### src/rtl/uart_pkg.sv
// Shared types and helpers for the streaming UART transmitter.
// Frame states, parity modes and the parity-bit function.
package uart_pkg;

    typedef enum logic [2:0] {
        ST_IDLE,
        ST_START,
        ST_DATA,
        ST_PARITY,
        ST_STOP
    } tx_state_t;

    localparam int PAR_NONE = 0;
    localparam int PAR_EVEN = 1;
    localparam int PAR_ODD  = 2;

    // Even parity makes the total count of ones even; odd makes it odd.
    function automatic logic parity_bit(
        input logic [31:0] word,
        input int          mode
    );
        logic p;
        p = ^word;
        if (mode == PAR_EVEN) begin
            return p;
        end else if (mode == PAR_ODD) begin
            return ~p;
        end
        return 1'b0;
    endfunction

endpackage

### src/rtl/uart_tx_stream_if.sv
// Valid/ready word stream feeding the UART transmitter.
// The producer (result path) is the master, the transmitter the slave.
interface uart_tx_stream_if #(
    parameter int DATA_W = 16
) ();

    logic [DATA_W-1:0] s_data;
    logic              s_valid;
    logic              s_ready;

    modport master (
        output s_data,
        output s_valid,
        input  s_ready
    );

    modport slave (
        input  s_data,
        input  s_valid,
        output s_ready
    );

endinterface

### src/rtl/sync_fifo.sv
// Small synchronous FIFO with registered ready and an explicit level counter.
// Ready is registered from the next level, so a pop while full frees a slot one edge later.
module sync_fifo #(
    parameter int W     = 16,
    parameter int DEPTH = 4
) (
    input  logic                   clk,
    input  logic                   rst,
    input  logic                   push_i,
    input  logic [W-1:0]           data_i,
    input  logic                   pop_i,
    output logic [W-1:0]           data_o,
    output logic                   ready_o,
    output logic                   empty_o,
    output logic [$clog2(DEPTH):0] level_o
);

    localparam int AW = $clog2(DEPTH);
    localparam int LW = AW + 1;

    logic [W-1:0]  mem_q [DEPTH];
    logic [AW-1:0] wr_q;
    logic [AW-1:0] rd_q;
    logic [LW-1:0] level_q;
    logic [LW-1:0] level_d;
    logic          ready_q;
    logic          push_ok;

    assign push_ok = push_i & ready_q;

    // Level follows push and pop; both together leave it unchanged.
    always_comb begin
        level_d = level_q + LW'(push_ok) - LW'(pop_i);
    end

    // Pointers, level and registered ready.
    always_ff @(posedge clk) begin
        if (rst) begin
            wr_q    <= '0;
            rd_q    <= '0;
            level_q <= '0;
            ready_q <= 1'b1;
        end else begin
            if (push_ok) begin
                wr_q <= wr_q + AW'(1);
            end
            if (pop_i) begin
                rd_q <= rd_q + AW'(1);
            end
            level_q <= level_d;
            ready_q <= (level_d != LW'(DEPTH));
        end
    end

    // Storage is not reset; only pointers define what is valid.
    always_ff @(posedge clk) begin
        if (push_ok) begin
            mem_q[wr_q] <= data_i;
        end
    end

    assign data_o  = mem_q[rd_q];
    assign ready_o = ready_q;
    assign empty_o = (level_q == '0);
    assign level_o = level_q;

endmodule

### src/rtl/uart_tx_stream.sv
// UART transmitter fed by a buffered valid/ready word stream.
// Frames are start, DATA_W bits LSB first, optional parity, then stop bits.
module uart_tx_stream
    import uart_pkg::*;
#(
    parameter int DATA_W       = 16,
    parameter int CLKS_PER_BIT = 1,
    parameter int PARITY       = PAR_NONE,
    parameter int STOP_BITS    = 1,
    parameter int FIFO_DEPTH   = 4
) (
    input  logic                        clk,
    input  logic                        rst,
    uart_tx_stream_if.slave             s,
    output logic                        tx,
    output logic                        busy,
    output logic [$clog2(FIFO_DEPTH):0] level
);

    localparam int CNT_W = (CLKS_PER_BIT > 1) ? $clog2(CLKS_PER_BIT) : 1;
    localparam int BIT_W = $clog2(DATA_W) + 1;

    localparam logic [CNT_W-1:0] CNT_LAST  = CNT_W'(CLKS_PER_BIT - 1);
    localparam logic [BIT_W-1:0] DATA_LAST = BIT_W'(DATA_W - 1);
    localparam logic [BIT_W-1:0] STOP_LAST = BIT_W'(STOP_BITS - 1);

    tx_state_t                   state_q;
    tx_state_t                   state_d;
    logic [CNT_W-1:0]            cnt_q;
    logic [CNT_W-1:0]            cnt_d;
    logic [BIT_W-1:0]            bit_q;
    logic [BIT_W-1:0]            bit_d;
    logic [DATA_W-1:0]           shift_q;
    logic [DATA_W-1:0]           shift_d;
    logic                        par_q;
    logic                        par_d;
    logic                        tx_q;
    logic                        tx_d;
    logic                        busy_q;
    logic                        busy_d;

    logic                        pop;
    logic                        bit_end;
    logic [DATA_W-1:0]           fifo_data;
    logic                        fifo_ready;
    logic                        fifo_empty;
    logic [$clog2(FIFO_DEPTH):0] fifo_level;

    sync_fifo #(
        .W     (DATA_W),
        .DEPTH (FIFO_DEPTH)
    ) u_fifo (
        .clk     (clk),
        .rst     (rst),
        .push_i  (s.s_valid),
        .data_i  (s.s_data),
        .pop_i   (pop),
        .data_o  (fifo_data),
        .ready_o (fifo_ready),
        .empty_o (fifo_empty),
        .level_o (fifo_level)
    );

    assign bit_end = (cnt_q == CNT_LAST);

    // State register plus all datapath and output registers.
    always_ff @(posedge clk) begin
        if (rst) begin
            state_q <= ST_IDLE;
            cnt_q   <= '0;
            bit_q   <= '0;
            shift_q <= '0;
            par_q   <= 1'b0;
            tx_q    <= 1'b1;
            busy_q  <= 1'b0;
        end else begin
            state_q <= state_d;
            cnt_q   <= cnt_d;
            bit_q   <= bit_d;
            shift_q <= shift_d;
            par_q   <= par_d;
            tx_q    <= tx_d;
            busy_q  <= busy_d;
        end
    end

    // Next state; the last stop bit pops straight into a new start bit.
    always_comb begin
        state_d = state_q;
        pop     = 1'b0;
        unique case (state_q)
            ST_IDLE: begin
                if (!fifo_empty) begin
                    pop     = 1'b1;
                    state_d = ST_START;
                end
            end
            ST_START: begin
                if (bit_end) begin
                    state_d = ST_DATA;
                end
            end
            ST_DATA: begin
                if (bit_end && bit_q == DATA_LAST) begin
                    state_d = (PARITY != PAR_NONE) ? ST_PARITY : ST_STOP;
                end
            end
            ST_PARITY: begin
                if (bit_end) begin
                    state_d = ST_STOP;
                end
            end
            ST_STOP: begin
                if (bit_end && bit_q == STOP_LAST) begin
                    if (!fifo_empty) begin
                        pop     = 1'b1;
                        state_d = ST_START;
                    end else begin
                        state_d = ST_IDLE;
                    end
                end
            end
            default: begin
                state_d = ST_IDLE;
            end
        endcase
    end

    // Baud counter, bit counter, shift register and latched parity.
    always_comb begin
        cnt_d   = (state_q == ST_IDLE || bit_end) ? '0 : cnt_q + CNT_W'(1);
        bit_d   = bit_q;
        shift_d = shift_q;
        par_d   = par_q;
        if (state_d != state_q) begin
            bit_d = '0;
        end else if (bit_end) begin
            bit_d = bit_q + BIT_W'(1);
        end
        if (pop) begin
            shift_d = fifo_data;
            par_d   = parity_bit(32'(fifo_data), PARITY);
        end else if (state_q == ST_DATA && bit_end) begin
            shift_d = shift_q >> 1;
        end
    end

    // Line level and busy; both land one edge after the FSM, so they stay aligned.
    always_comb begin
        busy_d = (state_q != ST_IDLE) || (!fifo_empty && !pop);
        unique case (state_q)
            ST_IDLE:   tx_d = 1'b1;
            ST_START:  tx_d = 1'b0;
            ST_DATA:   tx_d = shift_q[0];
            ST_PARITY: tx_d = par_q;
            ST_STOP:   tx_d = 1'b1;
            default:   tx_d = 1'b1;
        endcase
    end

    assign s.s_ready = fifo_ready;
    assign tx        = tx_q;
    assign busy      = busy_q;
    assign level     = fifo_level;

endmodule

### src/flat_wrapper.sv
// flat-port wrapper written by rule: the top's interface ports become plain ports
module uart_tx_stream_flat import uart_pkg::*;
#(
    parameter int DATA_W       = 16,
    parameter int CLKS_PER_BIT = 1,
    parameter int PARITY       = PAR_NONE,
    parameter int STOP_BITS    = 1,
    parameter int FIFO_DEPTH   = 4
)
  (clk, rst, tx, busy, level, s_s_data, s_s_valid, s_s_ready);
  uart_tx_stream_if #(.DATA_W(DATA_W)) s_i ();
  input  logic clk;
  input  logic rst;
  output logic tx;
  output logic busy;
  output logic [$clog2(FIFO_DEPTH):0] level;
  input wire logic [$bits(s_i.s_data)-1:0] s_s_data;
  input wire logic [$bits(s_i.s_valid)-1:0] s_s_valid;
  output wire logic [$bits(s_i.s_ready)-1:0] s_s_ready;
  assign s_i.s_data = s_s_data;
  assign s_i.s_valid = s_s_valid;
  assign s_s_ready = s_i.s_ready;
  uart_tx_stream #(.DATA_W(DATA_W), .CLKS_PER_BIT(CLKS_PER_BIT), .PARITY(PARITY), .STOP_BITS(STOP_BITS), .FIFO_DEPTH(FIFO_DEPTH)) u_core (.clk(clk), .rst(rst), .s(s_i), .tx(tx), .busy(busy), .level(level));
endmodule
### config.mk
export PLATFORM = ihp-sg13g2
export DESIGN_NAME = uart_tx_stream_flat
export DESIGN_NICKNAME = d
export VERILOG_FILES = /design/src/rtl/uart_pkg.sv /design/src/rtl/uart_tx_stream_if.sv /design/src/rtl/sync_fifo.sv /design/src/rtl/uart_tx_stream.sv /design/src/flat_wrapper.sv
export SDC_FILE = /design/constraint.sdc
export NUM_CORES = 1
export LEC_CHECK = 0
export BUFFER_PORTS_ARGS = -buffer_cell sg13g2_buf_4
export CELL_PAD_IN_SITES_DETAIL_PLACEMENT = 0
export CELL_PAD_IN_SITES_GLOBAL_PLACEMENT = 1
export CORE_ASPECT_RATIO = 1.5
export CORE_MARGIN = 20
export CORE_UTILIZATION = 55
export CTS_CLUSTER_DIAMETER = 80
export DETAILED_ROUTE_END_ITERATION = 10
export GPL_TIMING_DRIVEN = 0
export PLACE_DENSITY = 0.95
export SLEW_MARGIN = 20
export SYNTH_ARGS = -nofsm -noshare
export SYNTH_HDL_FRONTEND = slang
export SYNTH_SLANG_ARGS = --single-unit
### constraint.sdc
create_clock -name clk -period 2 [get_ports clk]
set_clock_uncertainty 0.2 [all_clocks]
set_input_delay 0.4 -clock clk [delete_from_list [all_inputs] [get_ports clk]]
set_output_delay 0.4 -clock clk [all_outputs]
set_load 0.02 [all_outputs]
# Word level (Yosys, flattened, before mapping)
# Memory sizes are Yosys's and may differ from the RTL's. A register that Yosys moved wholly into a read port is not among the register bits.
# Index checks and enable logic that the tools add are counted.
[classes] bitwise_logic=2 addsub=6 n_eq_ne=7 reduce_logical=16 n_mux=17
[op_table] cell="$mux W16" n=2
[op_table] cell="$mux W3" n=5
[op_table] cell="$pmux W3 S5" n=1
[op_table] cell="$eq A3 B2 Y1 const B" n=2
[op_table] cell="$logic_not A3 Y1" n=2
[op_table] cell="$reduce_or A2 Y1" n=3
[op_table] cell="$add A5 B1 Y5 const B" n=1
[op_table] cell="$eq A5 B4 Y1 const B" n=1
[op_table] cell="$logic_not A5 Y1" n=1
[op_table] cell="$mux W1" n=5
[op_table] cell="$add A2 B1 Y2 const B" n=2
[op_table] cell="$logic_and A1 B1 Y1" n=4
[op_table] cell="$mux W2" n=2
[op_table] cell="$pmux W1 S2" n=2
[op_table] cell="$add A3 B1 Y3" n=1
[op_table] cell="$eq A3 B1 Y1 const B" n=1
[op_table] cell="$eq A3 B3 Y1 const B" n=1
[op_table] cell="$ne A3 B3 Y1" n=1
[op_table] cell="$ne A3 B3 Y1 const B" n=1
[op_table] cell="$reduce_bool A3 Y1" n=1
[op_table] cell="$sub A3 B1 Y3" n=1
[op_table] cell="$logic_not A1 Y1" n=2
[op_table] cell="$logic_or A1 B1 Y1" n=2
[op_table] cell="$reduce_bool A2 Y1" n=1
[op_table] cell="3 further kinds" n=3
[totals] input_bits=19 output_inout_bits=6 word_cells=59 regBits=35 memories=1 ramBits=64
[memory_table] name="u_core.u_fifo.mem_q" words=4 word_bits=16 rd=1 rd_ports_with_merged_regs=1 wr=1 line_no="sync_fifo.sv:21" text="logic [W-1:0] mem_q [DEPTH];"

# Longest topological paths before layout
# Gate-level depths: netlist (run 1).
[logic_depth] word_depth=7 ltp_mapped=9 depth_no_buf=5

# Hierarchy
# From an unflattened synthesis (run 1), not the netlist that was laid out.
[unflattened] cells_unflattened=374 area_unflattened_um2=8837.9
[modules_own_cells] mod="sync_fifo" area_each_um2=5991.1 seq_area_each_um2=3625.2 cells_each=205 instances=1
[modules_own_cells] mod="uart_tx_stream" area_each_um2=2846.8 seq_area_each_um2=1322.7 cells_each=169 instances=1

# Worst setup path after synthesis (run 1)
# OpenSTA, ideal clock, no wires.
[synth_path] kind="input-to-reg" from="input s_s_valid" to="memory u_core.u_fifo.mem_q[3][10]" path_slack_ns=0.608 stages=5 t_required_ns=1.682 arrival_ns=1.074 setup_ns=0.118 n_path_buf=2 cell_sequence="nand3_1 > or2_1 > buf_1 > buf_2 > mux2_1"
[synth_via] elab_chain_len=3
[synth_lines] item="from (decl)" line_no="flat_wrapper.sv:18" text="input wire logic [$bits(s_i.s_valid)-1:0] s_s_valid;"
[synth_lines] item="$and A1 B1 Y1" line_no="sync_fifo.sv:29" text="assign push_ok = push_i & ready_q;"
[synth_lines] item="$mux W1" line_no="sync_fifo.sv:57" text="if (push_ok) begin"
[synth_lines] item="$mux W1 (implied by the code)" line_no="sync_fifo.sv:58" text="mem_q[wr_q] <= data_i;"
[synth_lines] item="to (decl)" line_no="sync_fifo.sv:21"
# Every way passes these cells.

# Worst setup path in the final report (run 1)
[layout_path] from="register u_core.u_fifo.level_q[1] (netlist: u_core.u_fifo.level_o[1])" to="register u_core.shift_q[1]"
[layout_via] elab_chain_len=5 elab_cells_between_ends=6
[layout_lines] item="from (decl)" line_no="sync_fifo.sv:24" text="logic [LW-1:0] level_q;"
[layout_lines] item="from (signal assigned)" line_no="sync_fifo.sv:50" text="level_q <= level_d;"
[layout_lines] item="$logic_not A3 Y1 *" line_no="sync_fifo.sv:64" text="assign empty_o = (level_q == '0);"
[layout_lines] item="$mux W1 *" line_no="uart_tx_stream.sv:93, uart_tx_stream.sv:115"
[layout_lines] item="$mux W1" line_no="uart_tx_stream.sv:114" text="if (bit_end && bit_q == STOP_LAST) begin"
[layout_lines] item="$pmux W1 S2 *" line_no="uart_tx_stream.sv:91" text="unique case (state_q)"
[layout_lines] item="$mux W16 / $reduce_bool A2 Y1 (equally long branches)"
[layout_lines] item="to (signal assigned)" line_no="uart_tx_stream.sv:80" text="shift_q <= shift_d;"
[layout_lines] item="to (decl)" line_no="uart_tx_stream.sv:33" text="logic [DATA_W-1:0] shift_q;"
# Mark *: on every way between the ends. The rest lies on a longest branch, timed or not.
# A chain may end at the register's enable or synchronous reset.

==> reports/metrics.yaml, run 1 <==
drv_slew: 0
drc: 0
period_share_pct: 86.56
synth_comb_area_leader: "multiplexers"
arrival_ps: 1700
grt_max_degree: 17
ys_warn_count: 1
n_antenna_cell: 0
min_period_ps: 1731
switching_power_uw: 1731
ys_ff_latch: 101
grt_pass1_wl_um: 21360
required_ps: 1960
yosysMostFrequentCell: "dfrbpq_1"
routabilityCongestion: 0.4732
outcome: "finished with violations"
postCtsSetupRepairBufs: 0
violations: "max-fanout violations"
synth_flop_cell: "dfrbpq_1"
worst_setup_path_start_kind: "register"
hold_viol: 0
start_util_pct: 56.93
tns_ps: 0
portBuffers: 24
worstSetupEndpointType: "register"
place_ws_ps: 113.9
rsz0062_at_grt: "false"
htreeDepth: 4
synthTopCellsByCount: "dfrbpq_1, mux2_1, nor2_1, nor3_1, mux4_1"
nWellTaps: 0
yosys.area.top_type_share_pct: 58.21
synthMuxAreaShare_pct: 21.26
syn_inst: 361
pwr-share-seq_pct: 52.8
pin_count: 25
cts_made_buffers: 17
die_h_um: 192.3
synth_compound_area_share_pct: 3.840
metal4_usage_pct: 0
synth_seq_area_share_pct: 58.21
post_drt_wl_per_cell_um: 25.42
intPower_uw: 6256
vias: 3016
p_sw_share_pct: 21.67
setup_violations: 0
drive_gt1_share_pct: 12.64
cellLeakagePower_uw: 0.3530
p_per_area_nw_per_um2: 760.1
area_growth_pct: 23.61
grt_usage_pct: 7.302
nNetsFinal: 540
avgViaCountPerCell: 5.691
coreArea_sq_um: 14930
routed_wirelength_um: 13470
drt_iter0_markers: 166
yosys.area_share.simple_pct: 10.69
path_max_fanout: 8
cts.clk_slew.worst_paths_ps: 30
cts_tree: "built"
dr.pass1.iters: 4
grt_pass1_vias: 3148
fin_ws_ps: 268.9
synth_xor_area_share_pct: 1.708
cts_hold_buffers: 0
tightest_slew_ps: 434.9
synth.cell_area_sq_um: 8500
yosys.area.top_type: "dfrbpq_1"
yosys-top-cells-area: "dfrbpq_1, mux2_1, mux4_1"
ir_drop_mv: 6.193
slew_headroom_pct: 82.66
clkLatencyLatePin_ps: 300
hold_class: "input pin to register"
ctsRootBufferMaster: "buf_8"
ctsResizeCount: 0
antenna_found_initial: 0
cts_sinks: 101
share_comb_of_total_power_pct: 24.6
crit_type: "register to register"
p_clk_share_pct: 22.6
fmax_mhz: 577.7
grt.busiest_layer: "Metal2"
rows: 39
die_x_um: 141.5
dieArea_sq_um: 27210
syn_area_per_cell_sq_um: 23.55
yosysUniqueCellTypes: 34
overflow: 0
max-cap-violations: 0
dp_hpwl_um: 10410
ant_nets: 0
grt_use_metal3_pct: 9.309
clock_path_buffers: 2
grtUsagemetal2_pct: 21.39
drv_fanout: 1
## kinds of logic after synthesis
logic type / after synthesis
buffers and inverters: 34
multiplexers: 82
other: 2
XOR/XNOR: 10
flip-flops: 101
AO/OA/AOI/OAI: 29
AND/OR/NAND/NOR: 103
## power by group through the flow
stage / Sequential [uW] / Clock (uW) / Combinational [uW]
floorplan: 4150 / 0 / 1500
global placement: 4210 / 0 / 1860
detailed placement: 4240 / 0 / 1960
CTS: 4220 / 1840 / 1980
global route: 4280 / 1920 / 2140
finish: 4220 / 1800 / 1970
## cells in the final DEF, fill, tap and decap left out, types with 5 or more instances in the layout
cell / instances
buf_2: 14
buf_4: 27
dfrbpq_1: 101
xnor2_1: 5
mux4_1: 16
a21oi_1: 8
a221oi_1: 8
buf_8: 5
inv_1: 16
mux2_1: 66
nand3_1: 8
buf_1: 25
buf_16: 16
xor2_1: 5
tiehi: 101
o21ai_1: 6
nor4_1: 7
nor3_1: 21
and2_1: 10
nor2_1: 38
## worst paths after layout
kind                                 start                         to  slack (ps)  cells past startpoint
hold / removal                 s_s_data[4]  u_core.u_fifo.mem_q[3][4]         100                      2
setup reg to reg  u_core.u_fifo.level_o[1]          u_core.shift_q[1]         270                      9
setup / recovery  u_core.u_fifo.level_o[1]          u_core.shift_q[1]         270                      9
hold reg to reg          u_core.shift_q[0]          u_core.shift_q[0]         110                      2
## critical path, stage by stage (launching register included)
cell and delay (ps):
dfrbpq_1 210, nor3_1 250, nor2_2 100, nand2_2 60, buf_8 70, buf_1 190
buf_2 150, buf_1 170, nand3_1 120, a21oi_1 80
## per-layer routing
metal   routed length (um)  share of wire, %
Metal2                8079                60
Metal3                4871                36
Metal4                 521               3.9
Metal5                   0                 0
## metrics by stage
step                total power, uW  cell area, sq um  cells  hold WS, ps  utilization (%)
floorplan                      5651              9226    461        78.67                -
global placement               6068              9575    485        91.40            64.13
detailed placement             6208              9698    502        100.8            64.95
CTS                            8040             10510    530        73.12            70.37
global route                   8332             10510    530        71.32            70.37
finish                         7987             10510    530        103.9            70.37
## registers in the layout (all words and copies together) (netlist names), named ones only
register,cells
u_core.u_fifo.wr_q,2
u_core.u_fifo.ready_o,1
u_core.tx,1
u_core.shift_q,16
u_core.u_fifo.rd_q,2
u_core.u_fifo.level_o,3
u_core.u_fifo.mem_q,64
u_core.cnt_q,1
u_core.bit_q,5
u_core.busy,1
u_core.state_q,3
## layout make-up
cell class | count | area, sq um
clock buffers | 17 | 749.3
fillers | 645 | 4424
repair buffers | 41 | 471.7
plain buffers | 29 | 323.0
inverters | 5 | 27.22
tie cells | 102 | 740.3
multi-input cells | 224 | 3188
clock inverters | 11 | 59.88
flip-flops and latches | 101 | 4948
Power figures use the tool's default switching activity.
==> run 2: changes to the inputs <==
--- a/config.mk
+++ b/config.mk
@@ -10,12 +10,12 @@
 export CELL_PAD_IN_SITES_GLOBAL_PLACEMENT = 1
 export CORE_ASPECT_RATIO = 1.5
 export CORE_MARGIN = 20
-export CORE_UTILIZATION = 55
-export CTS_CLUSTER_DIAMETER = 80
+export CORE_UTILIZATION = 56
 export DETAILED_ROUTE_END_ITERATION = 10
 export GPL_TIMING_DRIVEN = 0
 export PLACE_DENSITY = 0.95
 export SLEW_MARGIN = 20
 export SYNTH_ARGS = -nofsm -noshare
 export SYNTH_HDL_FRONTEND = slang
+export SYNTH_HIERARCHICAL = 1
 export SYNTH_SLANG_ARGS = --single-unit
==> run 2 against run 1 <==
Net effect:
- the run still ends with max-fanout violations unresolved
- sequential share of layout area shrank 1.4 points
- count of clock-buffer cells in the layout stayed put
- sequential power fell by 4%
- die area rose by 1.6%
- wire length fell by 1.4%
- highest routed layer unchanged
- first-iteration DRC count down 13%
- critical path depth rose by 1
- via count up 3.1%
- global-route usage shrank 0.34 points
- final area is 3.0% higher
- setup slack worse by 110 ps
- clock power hardly changed
==> reports/metrics.yaml, run 2 <==
outcome: "finished with violations"
violations: "max-fanout violations"
arrival_ps: 1810  # +110 ps
detail_route.wirelength.metal2_um: 7848  # -2.9%
worstSetupEndpointType: "register"
die_h_um: 193.9  # +0.83%
critical_path.max_stage_delay_ps: 240  # about the same
ctsRootBufferMaster: "buf_8"
tightest_slew_ps: 433.7  # -1.171 ps
drive_gt1_share_pct: 15.19  # +2.5 points
n_antenna_cell: 0  # unchanged
r2r-start: "u_core/cnt_q"
synth.cell_area_sq_um: 8838  # +4.0%
hold_start: "s_s_data[2]"
path_max_fanout: 8  # unchanged
ys_ff_latch: 101  # unchanged
clock_path_buffers: 2  # unchanged
cts_hold_buffers: 0  # unchanged
setup_violations: 0  # unchanged
final_cell_mix: "dfrbpq_1, tiehi, mux2_1"
die_x_um: 142.6  # +0.76%
ant_nets: 0  # unchanged
portBuffers: 23  # -4.2%
wl_metal3_um: 4945  # +1.5%
nWellTaps: 0  # unchanged
yosysMostFrequentCell: "dfrbpq_1"
grt_usage_pct: 6.960  # -0.34 points
fmax_mhz: 542.3  # -6.1%
syn_area_per_cell_sq_um: 23.63  # +0.36%
cts.clk_slew.worst_paths_ps: 30  # about the same
reg.largest.list: "u_core/u_fifo/mem_q (64), u_core/shift_q (16), u_core/bit_q (5)"
area_growth_pct: 22.42
hold-worst-slack_ps: 107.2  # +3.273 ps
routed_wirelength_um: 13290  # -1.4%
dieArea_sq_um: 27640  # +1.6%
worst_setup_path_start_kind: "register"
ir_drop_mv: 5.409  # -13%
rsz0062_at_grt: "false"
regMostFlops: "u_core/u_fifo/mem_q"
rows: 39  # unchanged
required_ps: 1970  # about the same
ys_warn_count: 5  # +4
clkLatencyLatePin_ps: 290  # about the same
grt_pass1_vias: 3196  # +1.5%
cts_made_buffers: 17  # unchanged
cellLeakagePower_uw: 0.3469  # -1.7%
grt_pass1_wl_um: 21030  # -1.5%
syn_inst: 374  # +3.6%
coreArea_sq_um: 15070  # +0.95%
min_period_ps: 1844  # +112.8 ps
routabilityCongestion: 0.4825  # +2.0%
crit_chain: "nor4_2 -> a21o_2 -> nand2_2 -> inv_8 -> buf_16 -> buf_2 -> buf_2 -> mux2_1 -> xnor2_1 -> nor2_1"
hold_class: "input pin to register"
cts_tree: "built"
p_per_area_nw_per_um2: 706.4  # -7.1%
yosys.area.top_type: "dfrbpq_1"
drc: 0  # unchanged
cpMostUsedCell: "buf_2"
antenna_found_initial: 0  # unchanged
fin_cells: 540  # +1.9%
synthTopCellsByCount: "dfrbpq_1, mux2_1, nand3_1"
largest_register_ffs: 64  # unchanged
drv_slew: 0  # unchanged
yosys.area.top_type_share_pct: 55.98  # -2.2 points
postCtsSetupRepairBufs: 0  # unchanged
startpoint: "u_core/cnt_q"
overflow: 0  # unchanged
hold_viol: 0  # unchanged
dp_hpwl_um: 9977  # -4.2%
grt_max_degree: 17  # unchanged
avgViaCountPerCell: 5.761  # +1.2%
crit_type: "register to register"
htreeDepth: 4  # unchanged
synth_flop_cell: "dfrbpq_1"
drt_iter0_markers: 145  # -13%
post_drt_wl_per_cell_um: 24.61  # -3.2%
crit_family: "buffers and inverters"
yosys-top-cells-area: "dfrbpq_1, mux2_1, mux4_1"
cts_sinks: 101  # unchanged
wl_metal4_um: 495  # -5.0%
dr.pass1.iters: 4  # unchanged
pin_count: 25  # unchanged
max-cap-violations: 0  # unchanged
critPathSlowestCell: "dfrbpq_1"
nNetsFinal: 550  # +1.9%
dp.cells: 512  # +2.0%
cp_num_buf_inv: 4  # unchanged
drv_fanout: 1  # unchanged
yosysUniqueCellTypes: 36  # +5.9%
start_util_pct: 58.64  # +1.7 points
period_share_pct: 92.20  # +5.6 points
synth_seq_area_share_pct: 55.98  # -2.2 points
slew_headroom_pct: 82.70  # about the same
vias: 3111  # +3.1%
==> run 2: changes by cell type after synthesis, sizes merged, moves of 8 or more <==
| cell | previous run | this run |
|---|---|---|
| and2 | 10 | 0 |
| nand3 | 8 | 23 |
| nor3 | 21 | 10 |
| a21oi | 8 | 19 |
| nor2 | 39 | 17 |
| mux2 | 66 | 81 |
| buf | 29 | 21 |
| nor2b | 4 | 20 |
| o21ai | 6 | 19 |
==> run 2: path summary, 6_finish.rpt <==
kind	slack, ps	to	depth (start not counted)
setup reg to reg	160	u_core/u_fifo/level_o[1]	10
hold / removal	110	u_core/u_fifo/mem_q[3][2]	2
setup / recovery	160	u_core/u_fifo/level_o[1]	10
hold reg to reg	120	u_core/u_fifo/mem_q[2][10]	1
==> run 2: report_power, final <==
group,switching (uW),internal [uW],total (uW)
Combinational,698,1110,1810
Sequential,274,3770,4040
Clock,579,1210,1790
==> run 2: per-layer routing <==
metal	part of all wire (%)	GRT usage (%)	vias to the layer above
Metal1	-	-	1672
Metal2	59	20.12	1376
Metal3	37	9.053	63
Metal4	3.7	0	0
Metal5	0	0	-
==> run 2: metrics by stage <==
step / total power [uW] / setup WS (ps) / utilization, % / setup TNS (ps) / instance area, sq um
2_1_floorplan: 5431 / 434.7 / - / 0 / 9556
3_3_place_gp: 5755 / 261.9 / 65.62 / 0 / 9890
3_5_place_dp: 5862 / -18.63 / 66.39 / -18.63 / 10010
4_1_cts: 7685 / 2.595 / 71.77 / 0 / 10820
5_1_grt: 7930 / 57.34 / 71.78 / 0 / 10820
6_report: 7643 / 156.1 / 71.78 / 0 / 10820
==> run 2: repair_timing <==
action,CTS,global route
setup endpoints to repair,2,2
endpoints found under the hold margin,0,0
gates resized for setup,1,1
==> run 2: logic make-up (layout without fill, tap and decap cells) <==
group                     after synthesis  count (layout)  share of synthesized area [%]
DFF                                   101             101                          55.98
xor gates and xnor gates               11              11                          1.807
AOI/OAI and AO/OA                      45              45                          4.947
muxes                                  97              97                          23.90
buffers and inverters                  27              94                          3.634
other                                   3             102                         0.2464
and+or+nand+nor                        90              90                          9.485
==> run 2: cell type report <==
class	instances	area (sq um)
Buffer	21	277.6
Sequential cell	101	4948
Tie cell	102	740.3
Multi-Input combinational cell	243	3547
Inverter	6	45.36
Fill cell	633	4253
Timing Repair Buffer	39	451.8
Clock buffer	17	749.3
Clock inverter	11	59.88
==> run 2: worst reg2reg max path, stage by stage, from the launching register on <==
cell and delay [ps]:
dfrbpq_1 240, nor4_2 200, a21o_2 170, nand2_2 100, inv_8 70, buf_16 80, buf_2 150, buf_2 170
mux2_1 190, xnor2_1 100, nor2_1 60
